File: src/rtl/alu_md_pkg.sv
// ALU control encodings, funct codes and mul/div FSM states
// shared by the EX-stage ALU control and its mul/div datapath.
package alu_md_pkg;

   localparam logic [3:0] ALU_AND = 4'b0000;
   localparam logic [3:0] ALU_OR  = 4'b0001;
   localparam logic [3:0] ALU_ADD = 4'b0010;
   localparam logic [3:0] ALU_XOR = 4'b0011;
   localparam logic [3:0] ALU_SUB = 4'b0110;
   localparam logic [3:0] ALU_SLT = 4'b0111;
   localparam logic [3:0] ALU_NOR = 4'b1100;

   localparam logic [1:0] OP_ADD   = 2'b00;
   localparam logic [1:0] OP_SUB   = 2'b01;
   localparam logic [1:0] OP_RTYPE = 2'b10;
   localparam logic [1:0] OP_AND   = 2'b11;

   localparam logic [5:0] F_ADD   = 6'b100000;
   localparam logic [5:0] F_SUB   = 6'b100010;
   localparam logic [5:0] F_AND   = 6'b100100;
   localparam logic [5:0] F_OR    = 6'b100101;
   localparam logic [5:0] F_XOR   = 6'b100110;
   localparam logic [5:0] F_NOR   = 6'b100111;
   localparam logic [5:0] F_SLT   = 6'b101010;
   localparam logic [5:0] F_MFHI  = 6'b010000;
   localparam logic [5:0] F_MTHI  = 6'b010001;
   localparam logic [5:0] F_MFLO  = 6'b010010;
   localparam logic [5:0] F_MTLO  = 6'b010011;
   localparam logic [5:0] F_MULT  = 6'b011000;
   localparam logic [5:0] F_MULTU = 6'b011001;
   localparam logic [5:0] F_DIV   = 6'b011010;
   localparam logic [5:0] F_DIVU  = 6'b011011;

   typedef enum logic [1:0] {
      IDLE = 2'd0,
      RUN  = 2'd1,
      FIX  = 2'd2
   } md_state_e;

   function automatic logic is_md(input logic [5:0] f);
      return (f == F_MULT) || (f == F_MULTU) ||
             (f == F_DIV)  || (f == F_DIVU);
   endfunction

   function automatic logic is_mf(input logic [5:0] f);
      return (f == F_MFHI) || (f == F_MFLO);
   endfunction

   function automatic logic is_mt(input logic [5:0] f);
      return (f == F_MTHI) || (f == F_MTLO);
   endfunction

endpackage

File: src/rtl/alu_control_md_md_iter.sv
// Iterative multiply / restoring divide: one bit per cycle on
// magnitudes, sign correction applied in the FIX state.
module md_iter
   import alu_md_pkg::*;
#(
   parameter int WIDTH = 32,
   parameter int CNT_W = $clog2(WIDTH) + 1
) (
   input  logic             clk,
   input  logic             rst,
   input  logic             flush,
   input  logic             start,
   input  logic             is_div,
   input  logic             is_signed,
   input  logic [WIDTH-1:0] a,
   input  logic [WIDTH-1:0] b,
   output logic [WIDTH-1:0] hi_res,
   output logic [WIDTH-1:0] lo_res,
   output logic             busy,
   output logic             done
);

   localparam logic [CNT_W-1:0] LAST = CNT_W'(WIDTH - 1);

   md_state_e          state_q, state_d;
   logic [CNT_W-1:0]   cnt_q, cnt_d;
   logic [2*WIDTH-1:0] prod_q, prod_d;
   logic [WIDTH-1:0]   a_q, a_d;
   logic [WIDTH-1:0]   b_q, b_d;
   logic               div_q, div_d;
   logic               neg_q, neg_d;
   logic               sa_q, sa_d;
   logic               dz_q, dz_d;

   logic               load;
   logic               sa, sb;
   logic [WIDTH-1:0]   a_abs, b_abs;
   logic [WIDTH:0]     mul_sum;
   logic [2*WIDTH-1:0] mul_next;
   logic [WIDTH:0]     div_tmp;
   logic [WIDTH:0]     div_sub;
   logic [2*WIDTH-1:0] div_next;
   logic [2*WIDTH-1:0] prod_neg;
   logic [WIDTH-1:0]   quo, rem;

   // state register
   always_ff @(posedge clk) begin
      if (rst) state_q <= IDLE;
      else     state_q <= state_d;
   end

   // next state: flush aborts RUN/FIX, FIX always returns to IDLE
   always_comb begin
      state_d = state_q;
      unique case (state_q)
         IDLE: if (start && !flush) state_d = RUN;
         RUN: begin
            if (flush)              state_d = IDLE;
            else if (cnt_q == LAST) state_d = FIX;
         end
         FIX:     state_d = IDLE;
         default: state_d = IDLE;
      endcase
   end

   // FSM outputs
   always_comb begin
      busy = (state_q != IDLE);
      done = (state_q == FIX);
   end

   // one shift-add or one restoring-subtract step on the shared register
   always_comb begin
      load  = (state_q == IDLE) && start && !flush;
      sa    = is_signed && a[WIDTH-1];
      sb    = is_signed && b[WIDTH-1];
      a_abs = sa ? -a : a;
      b_abs = sb ? -b : b;

      mul_sum  = {1'b0, prod_q[2*WIDTH-1:WIDTH]} +
                 (prod_q[0] ? {1'b0, b_q} : '0);
      mul_next = {mul_sum, prod_q[WIDTH-1:1]};

      div_tmp  = {prod_q[2*WIDTH-1:WIDTH], prod_q[WIDTH-1]};
      div_sub  = div_tmp - {1'b0, b_q};
      div_next = (div_tmp >= {1'b0, b_q}) ?
                 {div_sub[WIDTH-1:0], prod_q[WIDTH-2:0], 1'b1} :
                 {div_tmp[WIDTH-1:0], prod_q[WIDTH-2:0], 1'b0};
   end

   // datapath next-state
   always_comb begin
      cnt_d  = cnt_q;
      prod_d = prod_q;
      a_d    = a_q;
      b_d    = b_q;
      div_d  = div_q;
      neg_d  = neg_q;
      sa_d   = sa_q;
      dz_d   = dz_q;
      if (load) begin
         cnt_d  = '0;
         prod_d = {{WIDTH{1'b0}}, a_abs};
         a_d    = a_abs;
         b_d    = b_abs;
         div_d  = is_div;
         neg_d  = sa ^ sb;
         sa_d   = sa;
         dz_d   = (b == '0);
      end else if (state_q == RUN) begin
         cnt_d  = cnt_q + CNT_W'(1);
         prod_d = div_q ? div_next : mul_next;
      end
   end

   // datapath registers
   always_ff @(posedge clk) begin
      if (rst) begin
         cnt_q  <= '0;
         prod_q <= '0;
         a_q    <= '0;
         b_q    <= '0;
         div_q  <= 1'b0;
         neg_q  <= 1'b0;
         sa_q   <= 1'b0;
         dz_q   <= 1'b0;
      end else begin
         cnt_q  <= cnt_d;
         prod_q <= prod_d;
         a_q    <= a_d;
         b_q    <= b_d;
         div_q  <= div_d;
         neg_q  <= neg_d;
         sa_q   <= sa_d;
         dz_q   <= dz_d;
      end
   end

   // sign correction; divide by zero returns the dividend and all ones
   always_comb begin
      prod_neg = -prod_q;
      quo      = prod_q[WIDTH-1:0];
      rem      = prod_q[2*WIDTH-1:WIDTH];
      hi_res   = '0;
      lo_res   = '0;
      if (!div_q) begin
         {hi_res, lo_res} = neg_q ? prod_neg : prod_q;
      end else if (dz_q) begin
         hi_res = sa_q ? -a_q : a_q;
         lo_res = '1;
      end else begin
         lo_res = neg_q ? -quo : quo;
         hi_res = sa_q ? -rem : rem;
      end
   end

endmodule

File: src/rtl/alu_control_md.sv
// EX-stage ALU control with HI/LO registers and a multicycle
// mul/div unit that stalls the front of the pipe while busy.
module alu_control_md
   import alu_md_pkg::*;
#(
   parameter int WIDTH = 32,
   parameter int CNT_W = $clog2(WIDTH) + 1
) (
   input  logic             clk,
   input  logic             rst,
   input  logic             valid_in,
   input  logic             flush,
   input  logic [1:0]       ALUOp,
   input  logic [5:0]       funct,
   input  logic [WIDTH-1:0] opA,
   input  logic [WIDTH-1:0] opB,
   output logic [3:0]       ALUCtrl,
   output logic             use_hilo,
   output logic [WIDTH-1:0] hilo_data,
   output logic             stall,
   output logic             md_busy,
   output logic             md_done,
   output logic [WIDTH-1:0] hi,
   output logic [WIDTH-1:0] lo
);

   logic [WIDTH-1:0] hi_q, hi_d;
   logic [WIDTH-1:0] lo_q, lo_d;
   logic [WIDTH-1:0] hi_res, lo_res;
   logic             rtype;
   logic             issue;
   logic             busy;
   logic             done;

   // ALU operation decode, independent of valid_in
   always_comb begin
      ALUCtrl = ALU_AND;
      unique case (ALUOp)
         OP_ADD: ALUCtrl = ALU_ADD;
         OP_SUB: ALUCtrl = ALU_SUB;
         OP_AND: ALUCtrl = ALU_AND;
         OP_RTYPE: begin
            unique case (funct)
               F_ADD:   ALUCtrl = ALU_ADD;
               F_SUB:   ALUCtrl = ALU_SUB;
               F_AND:   ALUCtrl = ALU_AND;
               F_OR:    ALUCtrl = ALU_OR;
               F_XOR:   ALUCtrl = ALU_XOR;
               F_NOR:   ALUCtrl = ALU_NOR;
               F_SLT:   ALUCtrl = ALU_SLT;
               default: ALUCtrl = ALU_AND;
            endcase
         end
         default: ALUCtrl = ALU_AND;
      endcase
   end

   // HI/LO op qualification, stall and issue
   always_comb begin
      rtype    = valid_in && (ALUOp == OP_RTYPE);
      stall    = rtype && (is_md(funct) || is_mf(funct) ||
                 is_mt(funct)) && busy && !flush;
      issue    = rtype && is_md(funct) && !busy && !flush;
      md_busy  = busy;
      md_done  = done && !flush;
      use_hilo = rtype && is_mf(funct);
      hilo_data = '0;
      if (rtype && funct == F_MFHI) hilo_data = hi_q;
      if (rtype && funct == F_MFLO) hilo_data = lo_q;
   end

   md_iter #(
      .WIDTH (WIDTH),
      .CNT_W (CNT_W)
   ) u_md_iter (
      .clk       (clk),
      .rst       (rst),
      .flush     (flush),
      .start     (issue),
      .is_div    (funct[1]),
      .is_signed (!funct[0]),
      .a         (opA),
      .b         (opB),
      .hi_res    (hi_res),
      .lo_res    (lo_res),
      .busy      (busy),
      .done      (done)
   );

   // HI/LO update: mul/div result at end of FIX, else MTHI/MTLO
   always_comb begin
      hi_d = hi_q;
      lo_d = lo_q;
      if (md_done) begin
         hi_d = hi_res;
         lo_d = lo_res;
      end else if (rtype && !busy && !flush) begin
         if (funct == F_MTHI) hi_d = opA;
         if (funct == F_MTLO) lo_d = opA;
      end
   end

   // HI/LO registers
   always_ff @(posedge clk) begin
      if (rst) begin
         hi_q <= '0;
         lo_q <= '0;
      end else begin
         hi_q <= hi_d;
         lo_q <= lo_d;
      end
   end

   assign hi = hi_q;
   assign lo = lo_q;

endmodule

File: config.mk
export PLATFORM = asap7
export DESIGN_NAME = alu_control_md
export DESIGN_NICKNAME = d
export VERILOG_FILES = /design/src/rtl/alu_md_pkg.sv /design/src/rtl/alu_control_md_md_iter.sv /design/src/rtl/alu_control_md.sv
export SDC_FILE = /design/constraint.sdc
export NUM_CORES = 1
export LEC_CHECK = 0
export ABC_AREA = 1
export BUFFER_PORTS_ARGS = -buffer_cell BUFx2_ASAP7_75t_R
export CORE_ASPECT_RATIO = 0.9
export CORE_UTILIZATION = 55
export CORNER = TC
export CTS_BUF_LIST = BUFx8_ASAP7_75t_R
export DETAILED_ROUTE_END_ITERATION = 16
export HOLD_SLACK_MARGIN = 2.0
export MAX_ROUTING_LAYER = M5
export PLACE_DENSITY = 0.82
export REMOVE_ABC_BUFFERS = 1
export SLEW_MARGIN = 20
export SYNTH_ARGS = -nofsm -noshare
export SYNTH_HDL_FRONTEND = slang
export SYNTH_SLANG_ARGS = --single-unit
export TNS_END_PERCENT = 10
File: constraint.sdc
# times in ps, capacitances in fF
create_clock -name clk -period 910 [get_ports clk]
set_clock_uncertainty 5 [all_clocks]
set_input_delay 45.5 -clock clk [delete_from_list [all_inputs] [get_ports clk]]
set_output_delay 45.5 -clock clk [all_outputs]
set_load 1 [all_outputs]
==> qor.csv, run 1 <==
stage,metric,value,unit
sta,fmax,1.720,GHz
worst_setup_path,critPathArrivalTime,654,ps
worst_setup_path,endpoint,lo[30]$_SDFFE_PP0P_,
layout,nNetsFinal,3527,
drt,drc_errors,0,
logic_synthesis,ys_warn_count,1,
worst_setup_path,critPathBufInv,3,
worst_setup_path,cp_cell_sequence,INVx1 -> AND3x1 -> BUFx6f -> NOR2x1 -> INVx1 -> OA22x2 -> AOI21x1,
logic_synthesis,synth_seq_area_share,0.1659,
floorplan,die_area,758.1,sq um
grt,grt_pass1_vias,26083,
drt,first_iter_violations,619,
layout,antenna_cells,0,
grt,grt_pass1_wl,14.76,mm
drt,wl_per_cell,2.710,um
clocking,cts_tree,done,
sta,drv_slew,0,
clocking,htreeDepth,1,
worst_setup_path,crit_top_cell,INVx1,
place,portBuffers,179,
worst_setup_path,worstSetupPathType,reg2reg,
sta,finalCriticalPeriod,581.3,ps
worst_setup_path,critPathLaunch,u_md_iter.state_q[1]$_SDFFE_PP0P_,
worst_setup_path,r2r_cells,7,
floorplan,die_height,26.22,um
sta,grt_setup_unrepaired,false,
place,finalWeightedCongestion,0.7799,
clocking,cts-buffers-inserted,28,
floorplan,initial_utilization,0.5559,
drt,dr.pass1.iters,4,
clocking,numClockSinks,204,
logic_synthesis,netlist_instances,3355,
clocking,path_clk_slew,16,ps
worst_setup_path,critPathMaxStageDelay,143,ps
logic_synthesis,syn_area,358.5,sq um
hold_path,min_path_cells,5,
worst_setup_path,r2r-end,lo[30]$_SDFFE_PP0P_,
worst_setup_path,cp.required,983,ps
place,dpl_cell_area,363.1,sq um
power_and_ir_drop,ir_worst_vdd,0.001232,V
worst_setup_path,cp_slowest_cell,INVx1,
worst_setup_path,cp_top_family,buffers and inverters,
worst_setup_path,crit_path_start_kind,flop,
layout,stdcell_area,375.3,sq um
grt,grt_max_degree,81,
worst_setup_path,worst-path-max-fanout,69,
worst_setup_path,rr_startpoint,u_md_iter.state_q[1]$_SDFFE_PP0P_,
layout,multi_input_area,261.2,sq um
power_and_ir_drop,powerDensity,1639,nW/um^2
floorplan,io_pins,180,
sta,setup_viol,0,
place,hpwl,7.537,mm
sta,worst_pin_slew,261.3,ps
logic_synthesis,avgSynthCellArea,0.1069,sq um
drt,drtAntennaViolNets,0,
layout,syn_to_final_growth,4.669,%
logic_synthesis,synthArstFlopShare,0,
drt,via_per_inst,8.214,
worst_setup_path,cp_num_cells,7,
sta,hold_violations,0,
drt,num_vias,30342,
drt,routed_wl,10.01,mm
clocking,root_buffer,BUFx8,
worst_setup_path,setup.worst_path.end_class,flop,
logic_synthesis,synth_flop_cell,DFFHQNx1,
layout,final_util,0.5819,
clocking,clock_path_buffers,3,
run,max_cap_viol_count,0,
layout,seq_area,59.54,sq um
sta,fin_crit_sh,0.6388,
worst_setup_path,reg2reg_slack,329,ps
floorplan,coreArea,644.9,sq um
grt,grt.total_usage,0.1987,
run_status,status,completed,
grt,grt-ovfl-total,0,
logic_synthesis,ys_ff_latch,204,
hold_path,min_path_type,in2reg,
power_and_ir_drop,leakagePower,402.4,nW
clocking,clk_latency,91,ps
place,place_inst,3584,
layout,final_cell_mix,"443 x INVx1, 367 x AOI21x1, 362 x NAND2x1, 336 x AO21x1, 275 x NOR2x1",
layout,final_layout_size_suffix_gt1_frac,0.2481,
floorplan,rows,89,
sta,relSlewSlack,0.1835,
floorplan,die_x,28.91,um
layout,fillerInstances,3566,
layout,final_common_cell,INVx1,
clocking,post_cts_resized,0,
logic_synthesis,synth_cell_types,49,
layout,final_cells,3694,
-- timing repair --
item	4_1_cts	5_1_grt
setup buffers	0	0
endpoints found under the hold margin	58	5
hold buffers	52	3
-- power by group --
| group | leakage (nW) | switching, mW | internal [mW] | total, mW |
|---|---|---|---|---|
| clock | 9.11 | 0.115 | 0.131 | 0.246 |
| combinational | 348 | 0.0606 | 0.0393 | 0.100 |
| sequential | 44.8 | 0.00165 | 0.267 | 0.269 |
| total | 402 | 0.177 | 0.438 | 0.615 |
-- worst min-delay path by stage --
stage,end,startpoint
6_report,u_md_iter.b_q[27]$_SDFFE_PP0P_,opB[27]
4_1_cts,lo[11]$_SDFFE_PP0P_,opA[11]
3_5_place_dp,u_md_iter.a_q[31]$_SDFFE_PP0P_,u_md_iter.a_q[31]$_SDFFE_PP0P_
3_3_place_gp,u_md_iter.a_q[31]$_SDFFE_PP0P_,u_md_iter.a_q[31]$_SDFFE_PP0P_
2_1_floorplan,hi[0]$_SDFFE_PP0P_,rst
5_1_grt,u_md_iter.prod_q[31]$_SDFFE_PP0P_,opA[30]
-- Yosys cell counts (9+ instances only) --
cell,n,area share
BUFx2,143,0.029
OR2x2,26,0.0063
OR3x1,90,0.022
OAI22x1,17,0.0069
AO22x1,47,0.017
BUFx6f,13,0.0053
XOR2x2,115,0.051
NAND2x1,362,0.088
AOI21x1,367,0.12
AND2x2,147,0.036
NAND2x2,10,0.0041
OAI21x1,231,0.075
AO21x1,336,0.082
DFFHQNx1,204,0.17
AND4x1,30,0.0085
NAND3x1,43,0.019
OA21x2,166,0.047
INVx2,20,0.0033
BUFx4f,13,0.0042
BUFx3,11,0.0027
OA22x2,9,0.0037
AND3x1,117,0.029
INVx1,444,0.054
NOR2x1,275,0.067
NOR3x1,19,0.0085
XNOR2x2,34,0.015
-- cell families after synthesis --
group / share of synthesized area
AOI/OAI and AO/OA: 0.3612
and+or+nand+nor: 0.2968
buffers and inverters: 0.1056
DFF: 0.1659
xor gates and xnor gates: 0.06861
adders and majority gates: 0.001871
-- flip-flops by register name, indices dropped and copies added (netlist names) --
register / cells
u_md_iter.prod_q: 64
hi: 32
lo: 32
u_md_iter.a_q: 32
u_md_iter.b_q: 32
u_md_iter.cnt_q: 6
u_md_iter.state_q: 2
u_md_iter.div_q: 1
u_md_iter.dz_q: 1
u_md_iter.neg_q: 1
u_md_iter.sa_q: 1
-- through the flow --
stage	hold WS, ps	setup slack, ps	power, mW	setup TNS, ps
floorplan	35.21	-245.7	0.3468	-15891
global placement	49.04	366.5	0.3711	0
detailed placement	48.38	354.7	0.3717	0
CTS	2.010	354.8	0.6110	0
global route	2.061	325.0	0.6265	0
finish	3.655	328.7	0.6152	0
-- worst reg2reg max path, delay by kind of cell, from the launching register on --
family                 cells  stage delay [ps]
AOI/OAI and AO/OA          2               89
buffers and inverters      3              214
DFF                        1               76
and+or+nand+nor            2              184
-- cell type report --
cell class | instances | area share
clock buffer | 34 | 0.01585
timing repair buffer | 255 | 0.05323
multi-input combinational | 2493 | 0.6960
tap | 223 | 0.01733
inverter | 467 | 0.05599
clock inverter | 18 | 0.002914
sequential | 204 | 0.1587
-- metal layers --
layer  vias to the layer above  wire [um]  GRT usage
M2                       15978       3461     0.3837
M4                         278       1857    0.05790
M5                           0        237    0.02066
M6                           0          0          -
M7                           -          0          -
M3                        2821       4453     0.2850
M1                       11265          -          -
(Power assumes the default switching activity.)
==> run 2: changes to the inputs <==
- clock period: 910 -> 580 ps (I/O delays scaled with it)
==> run 2 against run 1 <==
- critical path depth increased by 7
- cell count rose by 2.2%
- global-route usage fell by 0.41 points
- final area grew 1.5%
- die area is the same
- sequential power up 57%
- clock power is 53% higher
- total power increased by 56%
- count of clock-buffer cells in the layout is the same
- sequential cell count is the same
- worst hold slack improved by 0.21 ps
- sequential share of layout area is 0.24 points lower
==> qor.csv, run 2 (same netlist as run 1, synthesis figures left out) <==
stage,metric,value,unit
run_status,status,completed,
grt,grt.total_usage,0.1946,
sta,relSlewSlack,0.3233,
layout,final_layout_size_suffix_gt1_frac,0.2662,
worst_setup_path,critPathBufInv,3,
grt,grt_pass1_wl,14.62,mm
worst_setup_path,cp_num_cells,14,
clocking,root_buffer,BUFx8,
layout,final_cell_mix,"441 x INVx1, 367 x AOI21x1, 362 x NAND2x1, 336 x AO21x1, 300 x BUFx2",
sta,fin_crit_sh,0.8356,
clocking,cts-buffers-inserted,27,
drt,wl_per_cell,2.575,um
floorplan,io_pins,180,
power_and_ir_drop,powerDensity,2521,nW/um^2
sta,fmax,2.063,GHz
worst_setup_path,r2r_cells,14,
sta,finalCriticalPeriod,484.6,ps
drt,via_per_inst,8.004,
worst_setup_path,critPathArrivalTime,551,ps
grt,grt_pass1_vias,26508,
clocking,cts_tree,done,
floorplan,die_area,758.1,sq um
power_and_ir_drop,ir_worst_vdd,0.001788,V
drt,routed_wl,9.727,mm
worst_setup_path,crit_top_cell,NAND2x1,
sta,grt_setup_unrepaired,false,
worst_setup_path,cp.required,646,ps
drt,drc_errors,0,
clocking,clk_latency,88,ps
worst_setup_path,endpoint,u_md_iter.prod_q[58]$_SDFFE_PP0P_,
layout,top_register,u_md_iter.prod_q,
drt,dr.pass1.iters,4,
clocking,path_clk_slew,16,ps
run,max_cap_viol_count,0,
floorplan,coreArea,644.9,sq um
floorplan,die_height,26.22,um
power_and_ir_drop,leakagePower,410.2,nW
drt,num_vias,30232,
worst_setup_path,crit_path_start_kind,flop,
hold_path,min_path_type,in2reg,
clocking,clock_path_buffers,3,
worst_setup_path,rr_startpoint,u_md_iter.prod_q[0]$_SDFFE_PP0P_,
worst_setup_path,reg2reg_slack,95,ps
drt,first_iter_violations,643,
layout,antenna_cells,0,
sta,drv_slew,0,
layout,syn_to_final_growth,6.287,%
worst_setup_path,setup.worst_path.end_class,flop,
worst_setup_path,r2r-end,u_md_iter.prod_q[58]$_SDFFE_PP0P_,
grt,grt_max_degree,76,
place,finalWeightedCongestion,0.7419,
sta,worst_pin_slew,216.5,ps
clocking,htreeDepth,1,
worst_setup_path,critPathLaunch,u_md_iter.prod_q[0]$_SDFFE_PP0P_,
layout,final_util,0.5909,
layout,largest_reg_flops,64,
drt,drtAntennaViolNets,0,
layout,nNetsFinal,3613,
sta,setup_viol,0,
hold_path,min_path_cells,4,
sta,hold_violations,0,
place,portBuffers,179,
worst_setup_path,cp_cell_sequence,INVx5 -> AND3x1 -> INVx1 -> NAND2x2 -> INVx1 -> NAND2x1 -> NOR2x1 -> NAND2x1 -> NOR2x1 -> NAND2x1 -> NAND2x1 -> NOR2x1 -> OAI21x1 -> AOI21x1,
grt,grt-ovfl-total,0,
worst_setup_path,cp_top_family,simple AND/OR/NAND/NOR gates,
floorplan,rows,89,
place,hpwl,7.507,mm
worst_setup_path,worstSetupPathType,reg2reg,
worst_setup_path,cp_slowest_cell,DFFHQNx1,
worst_setup_path,worst-path-max-fanout,42,
worst_setup_path,critPathMaxStageDelay,105,ps
floorplan,initial_utilization,0.5559,
clocking,numClockSinks,204,
floorplan,die_x,28.91,um
sta,setup_tns,0,ps
layout,final_common_cell,INVx1,
-- run 2: worst min path at each step --
stage                                              start                             end  slack (ps)
final                                             opB[2]   u_md_iter.b_q[2]$_SDFFE_PP0P_           4
after CTS                                         opA[5]              hi[5]$_SDFFE_PP0P_           2
after global routing                              opB[2]   u_md_iter.b_q[2]$_SDFFE_PP0P_           2
after detailed placement  u_md_iter.a_q[31]$_SDFFE_PP0P_  u_md_iter.a_q[31]$_SDFFE_PP0P_          49
after global placement    u_md_iter.a_q[31]$_SDFFE_PP0P_  u_md_iter.a_q[31]$_SDFFE_PP0P_          48
after floorplan                                      rst              hi[0]$_SDFFE_PP0P_          19
-- run 2: worst min-delay path, delay by kind of cell --
family	cells	cell delay, ps
xor gates and xnor gates	1	27
AOI/OAI and AO/OA	1	20
buffers and inverters	2	33
-- run 2: final cells by class --
type / count / area, sq um
Tap cell: 223 / 6.503
Clock inverter: 14 / 0.7873
Multi-Input combinational cell: 2493 / 261.2
Timing Repair Buffer: 342 / 26.08
Fill cell: 3540 / 263.9
Sequential cell: 204 / 59.54
Clock buffer: 34 / 5.949
Inverter: 467 / 21.01
-- run 2: report_power, final --
group | total [mW] | switching (mW) | leakage [nW] | internal, mW
registers | 0.422 | 0.00245 | 44.8 | 0.419
clock network | 0.376 | 0.173 | 8.78 | 0.203
logic | 0.163 | 0.0961 | 357 | 0.0661
-- run 2: repair_timing --
action / in CTS / in global routing
gates resized for setup: 0 / 0
setup buffers: 0 / 0
setup endpoints to repair: 0 / 0
hold buffers: 122 / 0
endpoints found under the hold margin: 134 / 0
-- run 2: through the flow --
step,instances,hold WS [ps],power [mW],worst slack (ps),area [sq um]
CTS,3777,2.037,0.9569,112.2,381.1
floorplan,3164,18.71,0.5439,-575.7,341.6
detailed placement,3607,48.77,0.5839,116.5,365.4
global placement,3607,48.14,0.5830,122.4,365.4
finish,3777,3.868,0.9605,95.37,381.1
global route,3777,2.494,0.9802,82.45,381.1
-- run 2: metal layers --
metal / up-vias / track usage / wire length, um
M7: - / - / 0
M3: 2650 / 0.2845 / 4416
M1: 11434 / - / -
M2: 15895 / 0.3687 / 3368
M5: 0 / 0.01895 / 204
M4: 253 / 0.05820 / 1738
M6: 0 / - / 0
==> run 3: changes to the inputs <==
- PLACE_DENSITY: 0.82 -> 0.85
- clock period: 580 -> 430 ps (I/O delays scaled with it)
==> run 3 against run 2 <==
- worst setup slack worse by 80 ps
- total power is 34% higher
- die area stayed put
- critical path depth is 2 lower
- utilization is 1.4 points higher
- via count is 3.0% higher
- count of clock-buffer cells in the layout is 3 lower
- routed wire length is 2.9% higher
- final area is 2.4% higher
- sequential share of layout area is 0.37 points lower
- global-route usage is 0.59 points higher
- sequential cell count stayed put
- critical endpoint is now u_md_iter.prod_q[42]$_SDFFE_PP0P_
==> qor.csv, run 3 (same netlist as run 1, synthesis figures left out) <==
stage,metric,value,unit
layout,antenna_cells,0,
layout,final_cell_mix,"441 x INVx1, 367 x AOI21x1, 362 x NAND2x1, 344 x BUFx2, 336 x AO21x1",
drt,drc_errors,0,
layout,multi_input_area,261.2,sq um
place,dp_slack,19.17,ps
sta,setup_viol,0,
floorplan,rows,89,
sta,relSlewSlack,0.1623,
layout,final_layout_size_suffix_gt1_frac,0.2874,
sta,finalCriticalPeriod,414.6,ps
worst_setup_path,cp_top_family,simple AND/OR/NAND/NOR gates,
grt,grt-ovfl-total,0,
clocking,numClockSinks,204,
run_status,status,completed,
clocking,path_clk_slew,16,ps
layout,top_register,u_md_iter.prod_q,
clocking,cts_setup_buffers,0,
drt,routed_wl,10.01,mm
place,hpwl,7.857,mm
sta,drv_slew,0,
grt,grt_pass1_vias,27475,
layout,syn_to_final_growth,8.853,%
drt,drtAntennaViolNets,0,
layout,final_cells,3883,
layout,nNetsFinal,3722,
grt,grt_max_degree,89,
layout,fillerInstances,3470,
sta,worst_pin_slew,268.1,ps
grt,grt.total_usage,0.2005,
place,place_inst,3672,
clocking,clk_latency,88,ps
worst_setup_path,crit_path_start_kind,flop,
hold_path,min_path_type,in2reg,
worst_setup_path,setup.worst_path.end_class,flop,
clocking,htreeDepth,1,
floorplan,initial_utilization,0.5559,
layout,seq_area,59.53,sq um
sta,fin_crit_sh,0.9642,
floorplan,die_height,26.22,um
drt,wl_per_cell,2.578,um
sta,hold_violations,0,
floorplan,coreArea,644.9,sq um
drt,first_iter_violations,584,
power_and_ir_drop,leakagePower,429.0,nW
sta,holdWs,5.424,ps
floorplan,die_x,28.91,um
grt,grt_pass1_wl,15.10,mm
clocking,cts-buffers-inserted,27,
worst_setup_path,worstSetupPathType,reg2reg,
worst_setup_path,cp.required,499,ps
power_and_ir_drop,ir_worst_vdd,0.002055,V
worst_setup_path,critPathArrivalTime,484,ps
worst_setup_path,critPathBufInv,2,
place,finalWeightedCongestion,0.7558,
clocking,clock_path_buffers,3,
sta,grt_setup_unrepaired,false,
drt,dr.pass1.iters,4,
sta,setup_tns,0,ps
worst_setup_path,critPathMaxStageDelay,86,ps
drt,via_per_inst,8.019,
worst_setup_path,cp_slowest_cell,DFFHQNx1,
floorplan,io_pins,180,
worst_setup_path,cp_cell_sequence,INVx1 -> BUFx3 -> XOR2x2 -> NAND2x1 -> NOR2x1 -> AND2x4 -> OAI21x1 -> NAND2x1 -> XOR2x2 -> AO21x1 -> NOR2x1 -> AOI21x1,
floorplan,die_area,758.1,sq um
sta,fmax,2.412,GHz
sta,worst_slack,15.39,ps
layout,final_common_cell,INVx1,
clocking,root_buffer,BUFx8,
clocking,cts_tree,done,
worst_setup_path,worst-path-max-fanout,9,
layout,largest_reg_flops,64,
power_and_ir_drop,powerDensity,3290,nW/um^2
place,portBuffers,179,
drt,num_vias,31137,
run,max_cap_viol_count,0,
## run 3: cell types whose count changed in the layout (fill, tap and decap cells not counted), moves of 2 or more
cell,delta
BUFx6f,+15
BUFx3,+51
INVx4,+2
BUFx2,+44
BUFx8,-3
INVx2,-3
## run 3: routing by layer
| layer | share of wire | GRT usage | up-vias | routed length (um) |
|---|---|---|---|---|
| M7 | 0 | - | - | 0 |
| M6 | 0 | - | 0 | 0 |
| M5 | 0.021 | 0.01832 | 0 | 207 |
| M4 | 0.18 | 0.04833 | 263 | 1825 |
| M3 | 0.46 | 0.2993 | 2830 | 4593 |
| M2 | 0.34 | 0.3844 | 16396 | 3382 |
| M1 | - | - | 11648 | - |
## run 3: cell type report
cell class / instances / area share
Inverter: 467 / 0.05383
Clock buffer: 31 / 0.01390
Tap cell: 223 / 0.01666
Multi-Input combinational cell: 2493 / 0.6693
Clock inverter: 14 / 0.002204
Sequential cell: 204 / 0.1525
Timing Repair Buffer: 451 / 0.09157
## run 3: tightest hold or removal path, delay by kind of cell
family,cells,cell delay (ps)
AOI/OAI and AO/OA,2,23
buffers and inverters,2,31
and+or+nand+nor,2,34
## run 3: power breakdown
part | internal (mW) | total [mW] | switching [mW]
logic | 0.0952 | 0.230 | 0.134
clock network | 0.252 | 0.486 | 0.233
registers | 0.566 | 0.568 | 0.00256
total | 0.913 | 1.28 | 0.370
## run 3: path summary, 6_finish.rpt
path | from | endpoint | slack, ps | depth (start not counted)
setup / recovery | u_md_iter.prod_q[35]$_SDFFE_PP0P_ | u_md_iter.prod_q[42]$_SDFFE_PP0P_ | 15 | 12
hold / removal | opB[24] | u_md_iter.b_q[26]$_SDFFE_PP0P_ | 5 | 6
setup reg to reg | u_md_iter.prod_q[35]$_SDFFE_PP0P_ | u_md_iter.prod_q[42]$_SDFFE_PP0P_ | 15 | 12
hold reg to reg | u_md_iter.a_q[31]$_SDFFE_PP0P_ | u_md_iter.a_q[31]$_SDFFE_PP0P_ | 51 | 1
## run 3: through the flow
step / power (mW) / utilization / cell area (sq um)
5_1_grt: 1.306 / 0.6051 / 390.3
3_5_place_dp: 0.7909 / 0.5766 / 371.9
6_report: 1.284 / 0.6051 / 390.3
2_1_floorplan: 0.7336 / - / 341.6
3_3_place_gp: 0.7895 / 0.5766 / 371.9
4_1_cts: 1.277 / 0.6051 / 390.2
## run 3: repair_timing
item / in CTS / in global routing
resized for setup: 0 / 1
setup endpoints to repair: 0 / 1
hold buffers: 166 / 0
hold endpoints to repair: 153 / 0
